`config.mk`:
```
export PLATFORM = ihp-sg13g2
export DESIGN_NAME = spi_fifo_drain_arb
export DESIGN_NICKNAME = d
export VERILOG_FILES = /design/src/rtl/spi_fifo_drain_arb.sv
export SDC_FILE = /design/constraint.sdc
export NUM_CORES = 1
export LEC_CHECK = 0
export BUFFER_PORTS_ARGS = -buffer_cell sg13g2_buf_2
export CAP_MARGIN = 20
export CORE_ASPECT_RATIO = 0.7
export CORE_MARGIN = 20
export CORE_UTILIZATION = 40
export DETAILED_ROUTE_END_ITERATION = 10
export GPL_TIMING_DRIVEN = 1
export HOLD_SLACK_MARGIN = 0.08
export PLACE_DENSITY = 0.73
export SLEW_MARGIN = 15
export SYNTH_ARGS = -nofsm -noshare
export SYNTH_HDL_FRONTEND = slang
export SYNTH_SLANG_ARGS = --single-unit
```
`constraint.sdc`:
```
create_clock -name clk -period 0.8 [get_ports clk]
set_input_delay 0.08 -clock clk [delete_from_list [all_inputs] [get_ports clk]]
set_output_delay 0.08 -clock clk [all_outputs]
set_load 0.01 [all_outputs]
```
`src/rtl/spi_fifo_drain_arb.sv`:
```
// Round-robin drain sequencer for the read sides of N_CH FIFOs sharing one read clock.
// Pops up to BURST_MAX words per grant and presents them on a valid/ready stream.
module spi_fifo_drain_arb #(
  parameter int N_CH      = 4,
  parameter int WIDTH     = 20,
  parameter int BURST_MAX = 8,
  parameter int CH_W      = 2,
  parameter int CNT_W     = 4
) (
  input  logic                  clk,
  input  logic                  aclr_n,
  input  logic                  en,
  input  logic [N_CH-1:0]       rdempty,
  input  logic [N_CH*WIDTH-1:0] fifo_q,
  output logic [N_CH-1:0]       rdreq,
  output logic                  out_valid,
  output logic [WIDTH-1:0]      out_data,
  output logic [CH_W-1:0]       out_chan,
  output logic                  out_last,
  input  logic                  out_ready,
  output logic                  busy
);

  typedef enum logic [1:0] {
    S_IDLE,
    S_FETCH,
    S_LOAD,
    S_HOLD
  } state_t;

  localparam logic [CNT_W-1:0] LP_LAST_CNT = CNT_W'(BURST_MAX - 1);
  localparam logic [CH_W-1:0]  LP_LAST_CH  = CH_W'(N_CH - 1);

  state_t            r_state, w_state_nxt;
  logic [CH_W-1:0]   r_ptr, w_ptr_nxt;
  logic [CH_W-1:0]   r_g, w_g_nxt;
  logic [CNT_W-1:0]  r_burst_cnt, w_burst_cnt_nxt;
  logic              r_out_valid, w_out_valid_nxt;
  logic [WIDTH-1:0]  r_out_data, w_out_data_nxt;
  logic              r_out_last, w_out_last_nxt;

  logic              w_found;
  logic [CH_W-1:0]   w_pick;
  logic [CH_W-1:0]   w_idx;

  // Scan ptr, ptr+1, ... downward so the nearest non-empty channel is the last one written.
  // NOTE: every signal assigned in an always_comb gets a default at the top; a path that
  // leaves one unassigned would infer a latch.
  always_comb begin
    w_found = 1'b0;
    w_pick  = '0;
    w_idx   = '0;
    for (int k = N_CH - 1; k >= 0; k--) begin
      w_idx = CH_W'((int'(r_ptr) + k) % N_CH);
      if (!rdempty[w_idx]) begin
        w_found = 1'b1;
        w_pick  = w_idx;
      end
    end
  end

  always_comb begin
    w_state_nxt     = r_state;
    w_ptr_nxt       = r_ptr;
    w_g_nxt         = r_g;
    w_burst_cnt_nxt = r_burst_cnt;
    w_out_valid_nxt = r_out_valid;
    w_out_data_nxt  = r_out_data;
    w_out_last_nxt  = r_out_last;

    unique case (r_state)
      S_IDLE: begin
        if (en && w_found) begin
          w_g_nxt         = w_pick;
          w_burst_cnt_nxt = '0;
          w_state_nxt     = S_FETCH;
        end
      end
      S_FETCH: begin
        w_state_nxt = S_LOAD;
      end
      S_LOAD: begin
        // rdempty here already reflects the pop issued in FETCH, so an emptied FIFO ends the burst.
        w_out_data_nxt  = fifo_q[r_g*WIDTH +: WIDTH];
        w_out_last_nxt  = (r_burst_cnt == LP_LAST_CNT) | rdempty[r_g] | ~en;
        w_out_valid_nxt = 1'b1;
        w_burst_cnt_nxt = r_burst_cnt + 1'b1;
        w_state_nxt     = S_HOLD;
      end
      S_HOLD: begin
        if (r_out_valid && out_ready) begin
          w_out_valid_nxt = 1'b0;
          if (!r_out_last) begin
            w_state_nxt = S_FETCH;
          end else begin
            w_ptr_nxt   = (r_g == LP_LAST_CH) ? '0 : r_g + 1'b1;
            w_state_nxt = S_IDLE;
          end
        end
      end
      default: begin
        w_state_nxt = S_IDLE;
      end
    endcase
  end

  // NOTE: state registers use non-blocking assignments so every flop samples pre-edge values.
  always_ff @(posedge clk or negedge aclr_n) begin
    if (!aclr_n) begin
      r_state     <= S_IDLE;
      r_ptr       <= '0;
      r_g         <= '0;
      r_burst_cnt <= '0;
      r_out_valid <= 1'b0;
      r_out_data  <= '0;
      r_out_last  <= 1'b0;
    end else begin
      r_state     <= w_state_nxt;
      r_ptr       <= w_ptr_nxt;
      r_g         <= w_g_nxt;
      r_burst_cnt <= w_burst_cnt_nxt;
      r_out_valid <= w_out_valid_nxt;
      r_out_data  <= w_out_data_nxt;
      r_out_last  <= w_out_last_nxt;
    end
  end

  // Pop decoded from registered state only; the FIFOs have no underflow protection.
  always_comb begin
    rdreq = '0;
    if (r_state == S_FETCH) begin
      rdreq[r_g] = 1'b1;
    end
  end

  assign out_valid = r_out_valid;
  assign out_data  = r_out_data;
  assign out_chan  = r_g;
  assign out_last  = r_out_last;
  assign busy      = (r_state != S_IDLE);

endmodule

```
==> out/metrics.yaml <==
die_y_um: 120.0
synth_xor_xnor_area_share: 0.003974
track_usage: 0.07395
insertion_delay_ns: 0.23
reg2reg_setup_slack_ns: -0.15
crit_type: "register to primary output"
routed_wl_mm: 10.03
drv_cap: 0
wl_per_cell_um: 31.74
ir_worst_vdd_v: 0.01069
arrival_ns: 0.95
start_util: 0.4247
synth_top_cell_by_area: "dfrbpq_1"
avgViaCountPerCell: 5.585
fp.coreArea_mm2: 0.008600
clkTransAtPathRegs_ns: 0.04
ys_top_cells_by_count: "dfrbpq_1, mux2_1, mux4_1, o21ai_1, nor2_1"
synthFlopType: "dfrbpq_1"
layout_setup_ws_ns: -0.2300
slew_headroom: 0.9151
dr.pass1.iters: 4
synth_top_area_frac: 0.4292
finalMaxSlewViolations: 0
synth_compound_area_frac: 0.04570
dpl_cell_area_mm2: 0.004746
drv_fanout: 0
seq_area_frac_synth: 0.4292
grt-ovfl-total: 0
grt_max_degree: 9
antenna_found_initial: 0
synth_comb_area_leader: "multiplexers"
leakagePower_nw: 254.7
critPathMaxFanout: 2
synthTopCellsByArea: "dfrbpq_1, mux4_1, mux2_1"
power.share.switching: 0.2634
dpl.hpwl_mm: 7.998
tap_cells: 0
muxShareOfSynthArea: 0.3383
postLayoutCellArea_mm2: 0.005235
syn_inst: 149
netlist_area_mm2: 0.003652
nets: 400
violations: "negative setup slack"
synth_most_common_cell: "dfrbpq_1"
tightest_slew_ns: 0.2130
dp_slack_ns: -0.05990
cp-endpoint: "rdreq[3]"
period_needed_ns: 1.030
yosys.area_share.simple: 0.08346
gp_congestion: 0.6312
pin_count: 117
cts_tree: "built"
p_switching_w: 0.002312
dieArea_mm2: 0.01850
drc: 0
crit_start: "r_state[1]$_DFFE_PN0P_"
p_clk_frac: 0.105
comb_power_share: 0.493
hold_ws_ns: 0.1237
io_buffers: 116
hold_viol_final: 0
ant_nets: 0
num_vias: 1765
startpoint_type: "register"
drive_above_1_share: 0.5190
cts_buffers: 9
htree_levels: 3
die_x_um: 154.2
drt_iter0_drc: 75
rsz0062_at_grt: "yes"
syn-num-nets: 237
hp-class: "input port to register"
intPower_w: 0.006464
seqPwrFrac: 0.402
crit_path_end_kind: "primary output"
fmax_ghz: 0.9708
final.period_utilization: 1.288
grt_pass1_vias: 2027
cts_sinks: 32
areaGrowthSynthToFinish_pct: 43.32
power.density_mw_per_mm2: 1676
reg2reg_depth: 6
status: "complete, but fails checks"
diodes: 0
synth_seq_cells: 32
grt_pass1_wl_mm: 14.63
p_total_w: 0.008775
finalSetupViolCount: 36
skew_ns: 0.006064
reg2reg_from: "r_state[1]$_DFFE_PN0P_"
cts_buffer_depth: 2
regToRegEndpoint: "out_data[5]$_DFFE_PN0P_"
synth_cell_type_count: 23
yosysWarningCount: 1
avgSynthCellArea_um2: 24.51
cts-root-buf: "buf_4"
rows: 20
cp.required_ns: 0.72
## stage by stage
step,instances,TNS (ns),utilization
after floorplan,149,-0.1316,-
after global placement,287,-0.1833,0.5519
after detailed placement,287,-0.6800,0.5519
after CTS,314,-3.451,0.5973
after global routing,316,-5.186,0.6087
final,316,-4.094,0.6087
## worst min-delay path by stage
stage               startpoint                          to  slack (ns)  cells after the start
floorplan               aclr_n     out_data[0]$_DFFE_PN0P_        0.18                      0
global placement        aclr_n  r_burst_cnt[0]$_DFFE_PN0P_        0.31                      1
detailed placement      aclr_n  r_burst_cnt[0]$_DFFE_PN0P_        0.31                      1
CTS                  out_ready      r_state[1]$_DFFE_PN0P_        0.12                      3
global route         out_ready       out_valid$_DFFE_PN0P_        0.11                      3
finish               out_ready      r_state[1]$_DFFE_PN0P_        0.12                      3
## per-layer routing
layer,vias to the layer above,routed length [um],global-route usage
Metal5,-,0,0
Metal1,934,-,-
Metal2,811,4735,0.1610
Metal3,20,5190,0.1373
Metal4,0,105,0
## registers in the layout, summed over array words and instances, names as in the netlist
signal,count
out_data,20
r_burst_cnt,4
out_chan,2
r_ptr,2
r_state,2
out_last,1
out_valid,1
## cell type report
cell class,count,area (um^2)
Clock buffer,15,174.2
Fill cell,444,3366
Inverter,8,45.36
Multi-Input combinational cell,98,1758
Sequential cell,32,1575
Timing Repair Buffer,163,1682
## timing repair
action,CTS,global route
setup buffers,11,3
hold buffers,1,0
pin swaps,3,5
endpoints found under the setup margin,25,38
endpoints found under the hold margin,2,0
resized for setup,20,15
## cell families (layout without fill, tap and decap cells)
group,count (synthesis),after routing
buf+inv,19,186
simple gates,35,35
xor+xnor,1,1
compound gates,17,17
flops,32,32
mux,45,45
## power by group through the flow
stage | Clock [W] | Combinational (W) | Sequential [W]
after floorplan | 0 | 0.00276 | 0.00362
after global placement | 0 | 0.00371 | 0.00355
after detailed placement | 0 | 0.00379 | 0.00355
after CTS | 0.000924 | 0.00412 | 0.00354
after global routing | 0.00100 | 0.00459 | 0.00359
final | 0.000919 | 0.00433 | 0.00353
## critical path: stages (launching register included)
cell,delay [ns]
dfrbpq_2,0.19
buf_2,0.08
nand2b_2,0.12
or2_1,0.15
nor2_2,0.07
buf_2,0.10
## placed cells by master (no fill, tap or decap), drive strengths merged
master       netlist  final
dlygate4sd3        0      1
nand3              3      3
o21ai             10     10
and2               3      3
xor2               1      1
or2                1      1
nor2b              2      2
mux4              21     21
nand2              4      4
inv                8      8
buf               11    177
nor3               6      6
dfrbpq            32     32
nand4              2      2
a21o               2      2
mux2              24     24
a221oi             1      1
nand2b             3      3
nor2              11     11
a21oi              4      4
Note: power is estimated with default switching activity, not from simulation.
